[src/rtl/ldo_pt_controller_if.sv]
// Comparator-side inputs and PT-array-side outputs of the DLDO control loop.
// The master modport drives the loop inputs; the slave modport is the controller.
interface ldo_pt_controller_if #(
    parameter int ARRSZ = 9
);
    logic             en;
    logic [1:0]       mode_sel;
    logic             cmp_in;
    logic             std_ctrl_in;
    logic [ARRSZ-1:0] std_pt_in_cnt;
    logic [ARRSZ-1:0] pt_cnt;
    logic             lock;
    logic             sat;
    logic [1:0]       state;

    modport master (
        output en, mode_sel, cmp_in, std_ctrl_in, std_pt_in_cnt,
        input  pt_cnt, lock, sat, state
    );

    modport slave (
        input  en, mode_sel, cmp_in, std_ctrl_in, std_pt_in_cnt,
        output pt_cnt, lock, sat, state
    );
endinterface

[src/rtl/ldo_pt_controller.sv]
// DLDO PT-count loop: soft-start ramp, coarse/fine tracking, limit-cycle lock, test-mode mux.
// Latency: one cycle from sample to pt_cnt; no backpressure, a new sample is taken every cycle.
module ldo_pt_controller #(
    parameter int ARRSZ    = 9,
    parameter int NPT      = 511,
    parameter int SS_DIV   = 4,
    parameter int COARSE_N = 4,
    parameter int STEP_C   = 8,
    parameter int LOCK_N   = 6
) (
    input  logic                 clk,
    input  logic                 reset,
    ldo_pt_controller_if.slave   bus
);
    localparam logic [1:0] S_IDLE   = 2'd0;
    localparam logic [1:0] S_SSTART = 2'd1;
    localparam logic [1:0] S_TRACK  = 2'd2;
    localparam logic [1:0] S_LOCK   = 2'd3;

    localparam int W    = ARRSZ + 1;
    localparam int RUNW = $clog2(COARSE_N + 1) + 1;
    localparam int ALTW = $clog2(LOCK_N + 1);
    localparam int DIVW = (SS_DIV > 1) ? $clog2(SS_DIV) : 1;

    localparam logic [ARRSZ-1:0] NPT_P    = ARRSZ'(NPT);
    localparam logic [ARRSZ-1:0] PT_ONE   = ARRSZ'(1);
    localparam logic [W-1:0]     NPT_W    = W'(NPT);
    localparam logic [W-1:0]     STEP_W   = W'(STEP_C);
    localparam logic [W-1:0]     FINE_W   = W'(1);
    localparam logic [RUNW-1:0]  RUN_ONE  = RUNW'(1);
    localparam logic [RUNW-1:0]  RUN_TWO  = RUNW'(2);
    localparam logic [RUNW-1:0]  RUN_MAX  = '1;
    localparam logic [RUNW-1:0]  COARSE_R = RUNW'(COARSE_N);
    localparam logic [ALTW-1:0]  ALT_ONE  = ALTW'(1);
    localparam logic [ALTW-1:0]  ALT_MAX  = '1;
    localparam logic [ALTW-1:0]  LOCK_A   = ALTW'(LOCK_N);
    localparam logic [DIVW-1:0]  DIV_ONE  = DIVW'(1);
    localparam logic [DIVW-1:0]  DIV_LAST = DIVW'(SS_DIV - 1);

    logic [1:0]       r_state;
    logic [ARRSZ-1:0] r_pt;
    logic             r_lock;
    logic             r_sat;
    logic [RUNW-1:0]  r_run;
    logic [ALTW-1:0]  r_alt;
    logic [DIVW-1:0]  r_div;
    logic             r_prev_d;
    logic [1:0]       r_grp;

    logic [1:0]       w_grp;
    logic             w_d;
    logic             w_same;
    logic             w_abort;
    logic [RUNW-1:0]  w_run_nxt;
    logic [ALTW-1:0]  w_alt_nxt;
    logic [W-1:0]     w_step;
    logic [W-1:0]     w_sum;
    logic [W-1:0]     w_diff;
    logic             w_up_clamp;
    logic             w_dn_clamp;
    logic [ARRSZ-1:0] w_pt_loop;
    logic             w_clamp;
    logic [ARRSZ-1:0] w_pt_direct;

    // 10 and 11 share a group so switching between them does not restart the loop
    assign w_grp  = bus.mode_sel[1] ? 2'd2 : {1'b0, bus.mode_sel[0]};
    assign w_d    = (bus.mode_sel == 2'b01) ? bus.std_ctrl_in : bus.cmp_in;
    assign w_same = (w_d == r_prev_d);
    assign w_abort = (r_state != S_IDLE) && (!bus.en || (w_grp != r_grp));

    assign w_run_nxt = !w_same            ? RUN_ONE :
                       (r_run == RUN_MAX) ? r_run   : r_run + RUN_ONE;
    assign w_alt_nxt = w_same             ? '0      :
                       (r_alt == ALT_MAX) ? r_alt   : r_alt + ALT_ONE;

    // Coarse step uses the run length including the current sample; LOCK is always fine
    assign w_step = ((r_state == S_TRACK) && (w_run_nxt >= COARSE_R)) ? STEP_W : FINE_W;

    assign w_sum      = {1'b0, r_pt} + w_step;
    assign w_diff     = {1'b0, r_pt} - w_step;
    assign w_up_clamp = (w_sum > NPT_W);
    assign w_dn_clamp = w_diff[ARRSZ];
    assign w_clamp    = w_d ? w_up_clamp : w_dn_clamp;
    assign w_pt_loop  = w_d ? (w_up_clamp ? NPT_P : w_sum[ARRSZ-1:0])
                            : (w_dn_clamp ? '0    : w_diff[ARRSZ-1:0]);

    assign w_pt_direct = (bus.std_pt_in_cnt > NPT_P) ? NPT_P : bus.std_pt_in_cnt;

    always_ff @(posedge clk or negedge reset) begin
        if (!reset) begin
            r_state  <= S_IDLE;
            r_pt     <= '0;
            r_lock   <= 1'b0;
            r_sat    <= 1'b0;
            r_run    <= '0;
            r_alt    <= '0;
            r_div    <= '0;
            r_prev_d <= 1'b0;
            r_grp    <= 2'd0;
        end else begin
            r_grp    <= w_grp;
            r_prev_d <= w_d;
            r_sat    <= 1'b0;
            if (bus.mode_sel == 2'b00) begin
                r_state <= S_IDLE;
                r_pt    <= w_pt_direct;
                r_lock  <= 1'b0;
                r_run   <= '0;
                r_alt   <= '0;
                r_div   <= '0;
            end else if (w_abort) begin
                r_state <= S_IDLE;
                r_pt    <= '0;
                r_lock  <= 1'b0;
                r_run   <= '0;
                r_alt   <= '0;
                r_div   <= '0;
            end else begin
                case (r_state)
                    S_IDLE: begin
                        r_pt   <= '0;
                        r_lock <= 1'b0;
                        r_run  <= '0;
                        r_alt  <= '0;
                        r_div  <= '0;
                        if (bus.en) begin
                            r_state <= S_SSTART;
                        end
                    end
                    S_SSTART: begin
                        r_run <= RUN_ONE;
                        r_alt <= '0;
                        if (!w_d || (r_pt == NPT_P)) begin
                            r_state <= S_TRACK;
                        end else if (r_div == DIV_LAST) begin
                            r_pt  <= r_pt + PT_ONE;
                            r_div <= '0;
                        end else begin
                            r_div <= r_div + DIV_ONE;
                        end
                    end
                    S_TRACK: begin
                        r_pt  <= w_pt_loop;
                        r_sat <= w_clamp;
                        r_run <= w_run_nxt;
                        r_alt <= w_alt_nxt;
                        if (w_alt_nxt >= LOCK_A) begin
                            r_state <= S_LOCK;
                            r_lock  <= 1'b1;
                        end
                    end
                    default: begin
                        r_pt  <= w_pt_loop;
                        r_sat <= w_clamp;
                        if (w_same) begin
                            r_state <= S_TRACK;
                            r_lock  <= 1'b0;
                            r_run   <= RUN_TWO;
                            r_alt   <= '0;
                        end else begin
                            r_run <= w_run_nxt;
                            r_alt <= w_alt_nxt;
                        end
                    end
                endcase
            end
        end
    end

    assign bus.pt_cnt = r_pt;
    assign bus.lock   = r_lock;
    assign bus.sat    = r_sat;
    assign bus.state  = r_state;
endmodule

[src/flat_wrapper.sv]
// flat-port wrapper written by rule: the top's interface ports become plain ports
module ldo_pt_controller_flat 
#(
    parameter int ARRSZ    = 9,
    parameter int NPT      = 511,
    parameter int SS_DIV   = 4,
    parameter int COARSE_N = 4,
    parameter int STEP_C   = 8,
    parameter int LOCK_N   = 6
)
  (clk, reset, bus_en, bus_mode_sel, bus_cmp_in, bus_std_ctrl_in, bus_std_pt_in_cnt, bus_pt_cnt, bus_lock, bus_sat, bus_state);
  ldo_pt_controller_if #(.ARRSZ(ARRSZ)) bus_i ();
  input  logic clk;
  input  logic reset;
  input wire logic [$bits(bus_i.en)-1:0] bus_en;
  input wire logic [$bits(bus_i.mode_sel)-1:0] bus_mode_sel;
  input wire logic [$bits(bus_i.cmp_in)-1:0] bus_cmp_in;
  input wire logic [$bits(bus_i.std_ctrl_in)-1:0] bus_std_ctrl_in;
  input wire logic [$bits(bus_i.std_pt_in_cnt)-1:0] bus_std_pt_in_cnt;
  output wire logic [$bits(bus_i.pt_cnt)-1:0] bus_pt_cnt;
  output wire logic [$bits(bus_i.lock)-1:0] bus_lock;
  output wire logic [$bits(bus_i.sat)-1:0] bus_sat;
  output wire logic [$bits(bus_i.state)-1:0] bus_state;
  assign bus_i.en = bus_en;
  assign bus_i.mode_sel = bus_mode_sel;
  assign bus_i.cmp_in = bus_cmp_in;
  assign bus_i.std_ctrl_in = bus_std_ctrl_in;
  assign bus_i.std_pt_in_cnt = bus_std_pt_in_cnt;
  assign bus_pt_cnt = bus_i.pt_cnt;
  assign bus_lock = bus_i.lock;
  assign bus_sat = bus_i.sat;
  assign bus_state = bus_i.state;
  ldo_pt_controller #(.ARRSZ(ARRSZ), .NPT(NPT), .SS_DIV(SS_DIV), .COARSE_N(COARSE_N), .STEP_C(STEP_C), .LOCK_N(LOCK_N)) u_core (.clk(clk), .reset(reset), .bus(bus_i));
endmodule
[config.mk]
export PLATFORM = ihp-sg13g2
export DESIGN_NAME = ldo_pt_controller_flat
export DESIGN_NICKNAME = d
export VERILOG_FILES = /design/src/rtl/ldo_pt_controller_if.sv /design/src/rtl/ldo_pt_controller.sv /design/src/flat_wrapper.sv
export SDC_FILE = /design/constraint.sdc
export NUM_CORES = 1
export LEC_CHECK = 0
export ABC_AREA = 1
export BUFFER_PORTS_ARGS = -buffer_cell sg13g2_buf_2
export CORE_ASPECT_RATIO = 0.8
export CORE_UTILIZATION = 50
export DETAILED_ROUTE_END_ITERATION = 7
export PLACE_DENSITY = 0.73
export RECOVER_POWER = 50
export SETUP_SLACK_MARGIN = 0.02
export SYNTH_ARGS = -nofsm -noshare
export SYNTH_HDL_FRONTEND = slang
export SYNTH_SLANG_ARGS = --single-unit
[constraint.sdc]
create_clock -name clk -period 2.5 [get_ports clk]
set_clock_uncertainty 0.1 [all_clocks]
set_input_delay 0.5 -clock clk [delete_from_list [all_inputs] [get_ports clk]]
set_output_delay 0.5 -clock clk [all_outputs]
set_load 0.05 [all_outputs]
==> results of run 1 <==
==> worst paths after layout <==
check,endpoint,cells after the start,slack (ns),from
worst min register to register,u_core.r_alt[0],1,0.19,u_core.r_alt[0]
worst max-delay path,u_core.bus.pt_cnt[3],17,0.25,bus_mode_sel[1]
worst max register to register,u_core.bus.pt_cnt[3],17,0.50,u_core.bus.pt_cnt[0]
max in group asynchronous,u_core.r_grp[1],3,1.28,reset
worst min-delay path,u_core.r_alt[0],1,0.19,u_core.r_alt[0]
min in group asynchronous,u_core.bus.pt_cnt[0],1,0.53,reset
==> cell type report <==
type                       instances  area, µm²  area share (%)
clock buffer                       5       72.6            2.00
clock inverter                     3       16.3           0.449
inverter                          38        221            6.09
multi-input combinational        188       1780            49.0
timing repair buffer              38        318            8.74
sequential                        25       1220            33.7
==> metrics by stage <==
| stage | area, µm² | hold slack, ns | power, W | utilization [%] | instances |
|---|---|---|---|---|---|
| global placement | 3560 | 0.180 | 0.00146 | 57.9 | 289 |
| finish | 3630 | 0.189 | 0.00163 | 59.2 | 297 |
| CTS | 3650 | 0.195 | 0.00164 | 59.4 | 297 |
| global route | 3630 | 0.209 | 0.00174 | 59.2 | 297 |
| floorplan | 3280 | 0.161 | 0.00129 | - | 254 |
| detailed placement | 3560 | 0.179 | 0.00147 | 57.9 | 289 |
==> power groups by stage <==
stage / clock (W) / sequential (W) / combinational, W
2_1_floorplan: 0 / 0.000860 / 0.000433
3_3_place_gp: 0 / 0.000759 / 0.000704
3_5_place_dp: 0 / 0.000758 / 0.000709
4_1_cts: 0.000172 / 0.000749 / 0.000715
5_1_grt: 0.000188 / 0.000763 / 0.000791
6_report: 0.000169 / 0.000749 / 0.000713
==> worst max-delay path: cells and delay by family <==
| family | cells | cell delay [ns] |
|---|---|---|
| buf+inv | 2 | 0.14 |
| compound gates | 2 | 0.12 |
| simple gates | 13 | 1.44 |
==> layout by cell type, fill, tap and decap left out, types with 2 or more instances in the layout <==
cell / Yosys / routed
buf_4: 2 / 5
nor4_1: 2 / 2
and3_1: 2 / 2
nor2_1: 31 / 31
nand2b_1: 3 / 3
a221oi_1: 9 / 9
nand4_1: 3 / 3
nor3_1: 5 / 5
inv_2: 5 / 5
buf_1: 0 / 15
buf_2: 0 / 23
inv_1: 32 / 35
nand2_1: 39 / 40
nor2_2: 8 / 8
a21oi_2: 2 / 2
a21oi_1: 25 / 25
xnor2_1: 13 / 13
nand2_2: 9 / 8
o21ai_1: 8 / 8
a21o_1: 2 / 2
nor2b_1: 2 / 2
nand3_1: 20 / 20
dfrbpq_1: 25 / 25
==> per-layer routing <==
metal	GRT usage, %	wire length (µm)	vias up
Metal2	15.9	3150	787
Metal5	0	0	-
Metal1	-	-	942
Metal4	0	69	0
Metal3	11.9	3060	23
==> registers in the layout (all words and copies together) (netlist names) <==
signal             cells
u_core.bus.sat         1
u_core.bus.state       2
u_core.bus.pt_cnt      9
u_core.bus.lock        1
u_core.r_prev_d        1
u_core.r_div           2
u_core.r_grp           2
u_core.r_run           4
u_core.r_alt           3
==> cells by family after synthesis <==
logic type / count (synthesis)
AND/OR/NAND/NOR: 127
AO/OA/AOI/OAI: 47
buffers and inverters: 41
flip-flops: 25
XOR/XNOR: 14
==> out/metrics.yaml, run 1 <==
post-synth-top-count-cell: "nand2_1"
yosysUniqueCellTypes: 28
grt_overflow_total: 0
routabilityCongestion: 0.470
synth_compound_area_share_pct: 15.1
nets: 312
core_area_mm2: 0.00614
antenna_cells: 0
worstSetupEndpointType: "register"
drv_fanout: 0
finalCritPeriodShare_pct: 90.2
area_delta_synth_final_pct: 10.7
portBuffers: 28
insertion_delay_ns: 0.19
cts.clk_slew.worst_paths_ns: 0.05
maxSlewHeadroom_pct: 88.1
crit_type: "primary input to register"
drv_cap: 0
cts_resized: 0
io_pins: 29
period_needed_ns: 2.25
cts-htree-levels: 2
drc: 0
status: "complete, no violations"
yosys_warnings: 1
postCtsHoldBufs: 0
grt_pass1_wl_um: 10300
yosysTopAreaCell: "dfrbpq_1"
grt_pass1_vias: 1820
dpl.hpwl_um: 4920
synthXorXnorAreaFrac_pct: 6.19
hold_class: "register to register"
cpPeakStageDelay_ns: 0.29
nFillCells: 348
critPathLaunchType: "primary input"
synth_top_area_share_pct: 37.3
setup_viol_count_final: 0
fp.dieH_um: 107
rows: 18
cp_slowest_cell: "nand3_1"
synth_area_mm2: 0.00328
routedWlPerCell_um: 21.1
ys.flop_type: "dfrbpq_1"
cp.required_ns: 2.47
cts_setup_buffers: 0
fin_tns_setup_ns: 0
finalHoldViolations: 0
p_sw_share_pct: 38.4
pwr-share-seq_pct: 45.9
dieArea_mm2: 0.0135
antenna_found_initial: 0
die_w_um: 126
synthTopCellsByCount: "39 x nand2_1, 32 x inv_1, 31 x nor2_1"
critPathMaxFanout: 8
initial_core_util_pct: 53.5
cp.arrival_ns: 2.23
p_int_w: 0.00100
drt_iter0_drc: 94
switchingPower_w: 0.000627
irDropWorstVdd_v: 0.00525
synth_comb_area_leader: "simple AND/OR/NAND/NOR gates"
taps: 0
yosysSeqAreaShare_pct: 37.3
postSynthAreaPerCell_um2: 12.9
ant_nets: 0
numCtsBuffers: 5
grt_max_degree: 9
tritoncts: "built"
synthMuxAreaShare_pct: 0
cts_buffer_depth: 2
ys_seq_elements: 25
drt-total-wl_um: 6280
slew_viol_final: 0
p_per_area_mw_per_mm2: 449
worst_pin_slew_ns: 0.298
rsz0062_at_grt: "false"
leakagePower_nw: 172
worst_slack_ns: 0.245
drive_gt1_share_pct: 18.2
vias: 1752
max_freq_mhz: 444
clock-root-buffer: "buf_4"
synthCells: 254
cp_cell_sequence: "buf_1 > inv_4 > nand3_1 > nand2_1 > nand2_2 > nand2_2 > a21oi_2 > nand2_2 > nand3_1 > nand2_2 > nand3_1 > nor3_2 > nand3_1 > nand3b_1 > nand2_1 > nand2_1 > a21oi_1"
pwr-share-clk_pct: 10.3
cts.sinks: 25
synthSimpleGateAreaFrac_pct: 33.1
grt_use_total_pct: 6.82
syn-num-nets: 270
dp_worst_setup_slack_ns: 0.0995
synthTopCellsByArea: "dfrbpq_1 37%, nand2_1 8.6%, a21oi_1 6.9%"
drtPass1Iterations: 4
comb_power_share_pct: 43.7
vias_per_cell: 5.90
No activity file was read; power rests on OpenSTA's default activity.
==> inputs of run 2 (changes only) <==
--- a/config.mk
+++ b/config.mk
@@ -6,11 +6,11 @@
 export NUM_CORES = 1
 export LEC_CHECK = 0
 export ABC_AREA = 1
-export BUFFER_PORTS_ARGS = -buffer_cell sg13g2_buf_2
 export CORE_ASPECT_RATIO = 0.8
 export CORE_UTILIZATION = 50
 export DETAILED_ROUTE_END_ITERATION = 7
-export PLACE_DENSITY = 0.73
+export DONT_BUFFER_PORTS = 1
+export PLACE_DENSITY = 0.67
 export RECOVER_POWER = 50
 export SETUP_SLACK_MARGIN = 0.02
 export SYNTH_ARGS = -nofsm -noshare
==> run 2 against run 1 <==
  * Utilization shrank 3.5 points
  * Sequential power grew 4.7%
  * Critical path depth grew 1
  * Final cell count shrank 7.7%
  * Die area is the same
==> out/metrics.yaml, run 2 (synthesis gave the netlist of run 1 again) <==
crit_start: "bus_mode_sel[1]"
antenna_cells: 0
worst_pin_slew_ns: 0.346
p_per_area_mw_per_mm2: 466
cts-htree-levels: 2
postCtsHoldBufs: 0
taps: 0
cp.arrival_ns: 2.10
slew_viol_final: 0
pwr-share-clk_pct: 10.6
multi_input_comb_area_mm2: 0.00178
vias_per_cell: 6.08
io_pins: 29
rows: 18
leakagePower_nw: 180
irDropWorstVdd_v: 0.00307
p_sw_share_pct: 38.8
initial_core_util_pct: 53.5
portBuffers: 0
cts_resized: 0
critPathLaunchType: "primary input"
cp.required_ns: 2.48
maxSlewHeadroom_pct: 86.2
routedWlPerCell_um: 23.2
finalCritPeriodShare_pct: 84.7
comb_power_share_pct: 40.3
fin_tns_setup_ns: 0
routabilityCongestion: 0.474
grt_pass1_wl_um: 10200
fp.dieH_um: 107
cts_buffer_depth: 2
ant_nets: 0
worstHoldPathCells: 1
metal4_usage_pct: 0
core_area_mm2: 0.00614
metal3_usage_pct: 12.1
vias: 1666
critPathMaxFanout: 8
setup_viol_count_final: 0
nets: 289
layout_common_cells: "41 x nand2_1, 35 x inv_1, 31 x nor2_1, 25 x a21oi_1, 25 x dfrbpq_1"
use_metal2_pct: 16.1
final_cells: 274
dieArea_mm2: 0.0135
drv_cap: 0
period_needed_ns: 2.12
rsz0062_at_grt: "false"
grt_max_degree: 26
cts_setup_buffers: 0
numCtsBuffers: 5
drt_iter0_drc: 104
drc: 0
r2r_setup_slack_ns: 0.54
nFillCells: 367
register_area_mm2: 0.00122
drive_gt1_share_pct: 10.9
dpl.hpwl_um: 5000
area_delta_synth_final_pct: 4.20
pwr-share-seq_pct: 49.1
antenna_found_initial: 0
hp-start: "u_core.r_alt[0]"
top_usage_layer: "Metal2"
cts.sinks: 25
place_inst: 266
layout_commonest_cell: "nand2_1"
largest_register_ffs: 9
die_w_um: 126
drtPass1Iterations: 4
max_freq_mhz: 472
status: "complete, no violations"
drt-total-wl_um: 6360
crit_type: "primary input to register"
grt_use_total_pct: 6.92
regToRegStartpoint: "u_core.bus.pt_cnt[6]"
p_int_w: 0.000977
worstSetupEndpointType: "register"
hold_class: "register to register"
grt_overflow_total: 0
tritoncts: "built"
grt_pass1_vias: 1672
finalHoldViolations: 0
switchingPower_w: 0.000619
cts.clk_slew.worst_paths_ns: 0.05
insertion_delay_ns: 0.20
clock-root-buffer: "buf_4"
reg2regPathDepth: 11
drv_fanout: 0
-- run 2: changes by cell type in the layout (fill, tap and decap cells not counted), sizes merged --
cell  change
buf      -23
-- run 2: power by group through the flow --
| stage | Sequential (W) | Clock [W] | Combinational [W] |
|---|---|---|---|
| after floorplan | 0.000860 | 0 | 0.000433 |
| after global placement | 0.000793 | 0 | 0.000641 |
| after detailed placement | 0.000794 | 0 | 0.000640 |
| after CTS | 0.000785 | 0.000174 | 0.000642 |
| after global routing | 0.000792 | 0.000192 | 0.000721 |
| final | 0.000784 | 0.000169 | 0.000643 |
-- run 2: worst paths after layout --
kind	end
setup / recovery	u_core.bus.pt_cnt[3]
hold / removal	u_core.r_alt[0]
setup reg to reg	u_core.bus.pt_cnt[6]
hold reg to reg	u_core.r_alt[0]
max in group asynchronous	u_core.bus.pt_cnt[3]
min in group asynchronous	u_core.bus.state[1]
-- run 2: cell type report --
type | count | share of cell area [%]
clock buffers | 5 | 2.12
multi-input cells | 188 | 52.0
inverters | 38 | 6.47
repair buffers | 15 | 3.18
flip-flops and latches | 25 | 35.8
clock inverters | 3 | 0.477
-- run 2: critical path: stages --
cell and delay (ns):
inv_4 0.02, nand2_1 0.08, nand2_1 0.07, nand2_2 0.06, nand2_2 0.04, nand2_2 0.08
a21oi_2 0.10, nand2_2 0.13, nand2_1 0.07, nand2_2 0.06, nand2_2 0.04, nand3_1 0.17
nor3_2 0.12, nand3_1 0.29, nand3b_1 0.11, nand2_1 0.07, nand2_1 0.04, a21oi_1 0.06
-- run 2: per-layer routing --
| layer | up-vias | wire length [µm] |
|---|---|---|
| Metal1 | 895 | - |
| Metal2 | 738 | 2940 |
| Metal3 | 31 | 3220 |
| Metal4 | 2 | 205 |
| Metal5 | - | 2 |
-- run 2: per-stage QoR --
step	cell area (µm²)	worst slack, ns	total power, W	hold slack, ns	utilization, %
2_1_floorplan	3280	0.512	0.00129	0.161	-
3_3_place_gp	3340	0.294	0.00143	0.181	54.4
3_5_place_dp	3340	0.217	0.00143	0.182	54.4
4_1_cts	3430	0.436	0.00160	0.195	55.9
5_1_grt	3420	0.161	0.00171	0.206	55.7
6_report	3420	0.382	0.00160	0.190	55.7
==> inputs of run 3 (changes only) <==
--- a/config.mk
+++ b/config.mk
@@ -5,7 +5,7 @@
 export SDC_FILE = /design/constraint.sdc
 export NUM_CORES = 1
 export LEC_CHECK = 0
-export ABC_AREA = 1
+export ABC_AREA = 0
 export CORE_ASPECT_RATIO = 0.8
 export CORE_UTILIZATION = 50
 export DETAILED_ROUTE_END_ITERATION = 7
==> constraint.sdc (replaced) <==
create_clock -name clk -period 2.2 [get_ports clk]
set_clock_uncertainty 0.1 [all_clocks]
set_input_delay 0.44 -clock clk [delete_from_list [all_inputs] [get_ports clk]]
set_output_delay 0.44 -clock clk [all_outputs]
set_load 0.05 [all_outputs]
==> run 3 against run 2 <==
  * Critical path type is now register to register
  * Largest power group unchanged
  * Die area grew 4.6%
  * Hold slack worse by 0.022 ns
  * Worst setup slack better by 0.065 ns
  * Clock power is 15% higher
  * Synthesized cell count up 2.4%
  * Area after synthesis rose by 6.6%
  * Final cell count rose by 1.5%
  * Critical endpoint is now u_core.bus.pt_cnt[7]
  * Sequential cell count unchanged
  * Via count rose by 16%
  * Non-clock buffer count grew 8
  * Largest cell class unchanged
  * Routed wire length is 16% higher
==> out/metrics.yaml, run 3 <==
finalCritPeriodShare_pct: 79.6
io_pins: 29
cp.required_ns: 2.19
rows: 19
antenna_found_initial: 0
slew_viol_final: 0
critPathMaxFanout: 8
crit_type: "register to register"
r2r-end: "u_core.bus.pt_cnt[7]"
reg2regPathDepth: 9
nets: 293
synth_area_mm2: 0.00350
cpPeakStageDelay_ns: 0.26
drt_iter0_drc: 187
crit_family: "buffers and inverters"
yosys_warnings: 1
cts_resized: 0
worst_pin_slew_ns: 0.407
fp.dieH_um: 110
regToRegStartpoint: "u_core.bus.state[1]"
postSynthAreaPerCell_um2: 13.5
drc: 0
worstHoldPathCells: 0
cp_slowest_cell: "buf_1"
synthTopCellsByArea: "dfrbpq_1 35%, o21ai_1 6.0%, nand2_1 5.8%"
portBuffers: 0
max_freq_mhz: 571
r2r_setup_slack_ns: 0.45
cts-htree-levels: 2
tritoncts: "built"
cts.sinks: 25
synthTopCellsByCount: "28 x nand2_1, 26 x nor2_1, 25 x dfrbpq_1"
cp.arrival_ns: 1.74
drv_cap: 0
layout_common_cells: "28 x nand2_1, 26 x nor2_1, 25 x dfrbpq_1, 23 x o21ai_1, 23 x buf_1"
routedWlPerCell_um: 26.5
vias_per_cell: 6.94
leakagePower_nw: 202
grt_pass1_vias: 2002
yosysSeqAreaShare_pct: 35.0
crit_buf_inv: 4
layout_commonest_cell: "nand2_1"
ant_nets: 0
initial_core_util_pct: 52.4
cts_setup_buffers: 0
irDropWorstVdd_v: 0.00247
drive_gt1_share_pct: 2.52
vias: 1928
setup_viol_count_final: 0
grt_use_total_pct: 7.43
area_delta_synth_final_pct: 3.83
finalHoldViolations: 0
insertion_delay_ns: 0.20
dpl.hpwl_um: 5640
status: "complete, no violations"
period_needed_ns: 1.75
routabilityCongestion: 0.494
drv_fanout: 0
final_cells: 278
drt-total-wl_um: 7360
holdPathEnd: "u_core.r_grp[1]"
syn-num-nets: 276
taps: 0
place_inst: 270
hold_class: "primary input to register"
ys.flop_type: "dfrbpq_1"
grt_pass1_wl_um: 11900
cts_buffer_depth: 2
fin_tns_setup_ns: 0
path_common_cell: "buf_1"
grt_max_degree: 26
yosysUniqueCellTypes: 30
postCtsHoldBufs: 0
metal4_length_um: 198
rsz0062_at_grt: "false"
metal3WireLength_um: 3720
drtPass1Iterations: 4
drt-metal2-wl_um: 3440
hp-start: "bus_mode_sel[1]"
core_area_mm2: 0.00669
maxSlewHeadroom_pct: 83.8
clock-root-buffer: "buf_4"
p_per_area_mw_per_mm2: 293
numCtsBuffers: 5
synthCells: 260
critPathLaunchType: "register"
dieArea_mm2: 0.0141
die_w_um: 129
cp_cell_sequence: "buf_1 > inv_1 > nand4_1 > buf_1 > buf_1 > nor4_1 > a21oi_1 > a22oi_1 > a21o_1"
cts.clk_slew.worst_paths_ns: 0.05
post-synth-top-count-cell: "nand2_1"
yosysTopAreaCell: "dfrbpq_1"
synth_top_area_share_pct: 35.0
ys_seq_elements: 25
antenna_cells: 0
grt_overflow_total: 0
largest_register_ffs: 9
worstSetupEndpointType: "register"
## run 3: cell count changes in the layout (fill, tap and decap cells not counted), moves of 8 or more
| cell | change |
|---|---|
| nand3_1 | -14 |
| o21ai_1 | +15 |
| a21o_1 | +11 |
| nand2_1 | -13 |
| buf_1 | +8 |
| inv_1 | -18 |
## run 3: layout make-up
cell class                      count  area, µm²
Fill cell                         389       3050
Multi-Input combinational cell    207       2070
Sequential cell                    25       1220
Timing Repair Buffer               23        167
Inverter                           15       83.5
Clock buffer                        5       72.6
Clock inverter                      3       16.3
## run 3: power by group
group          switching (W)  internal (W)  total (W)
combinational       0.000131     0.0000719   0.000202
clock               0.000107     0.0000883   0.000195
sequential         0.0000215      0.000647   0.000668
total               0.000259      0.000807    0.00107
## run 3: how the worst max path moves through the flow
| stage | slack, ns | endpoint | depth (start not counted) | start |
|---|---|---|---|---|
| global placement | 0.39 | u_core.bus.pt_cnt[7] | 9 | bus_mode_sel[1] |
| floorplan | 0.45 | u_core.bus.pt_cnt[3] | 8 | bus_mode_sel[0] |
| CTS | 0.47 | u_core.bus.pt_cnt[7] | 9 | u_core.bus.state[1] |
| detailed placement | 0.34 | u_core.bus.pt_cnt[7] | 9 | bus_mode_sel[1] |
| finish | 0.45 | u_core.bus.pt_cnt[7] | 9 | u_core.bus.state[1] |
| global route | 0.32 | u_core.r_div[1] | 8 | u_core.bus.state[1] |
## run 3: cell families after synthesis
kind of cell / Yosys count / share of synthesized area (%)
buffers and inverters: 28 / 5.70
muxes: 5 / 2.64
DFF: 25 / 35.0
xor gates and xnor gates: 6 / 2.49
AOI/OAI and AO/OA: 73 / 22.4
and+or+nand+nor: 123 / 31.8
## run 3: stage by stage
stage,setup WS [ns],area (µm²),utilization (%),total power [W],hold slack (ns)
after floorplan,0.450,3500,-,0.000834,0.173
after global placement,0.388,3550,53.1,0.000875,0.195
after detailed placement,0.345,3550,53.1,0.000875,0.197
after global routing,0.317,3640,54.4,0.00111,0.148
after CTS,0.470,3640,54.4,0.00107,0.160
final,0.448,3640,54.4,0.00107,0.168
## run 3: per-layer routing
layer   vias up  global-route usage, %  share of wire [%]
Metal5        -                      0                  0
Metal4        0                      0                2.7
Metal3       42                   13.4                 51
Metal2      904                   16.5                 47
Metal1      982                      -                  -
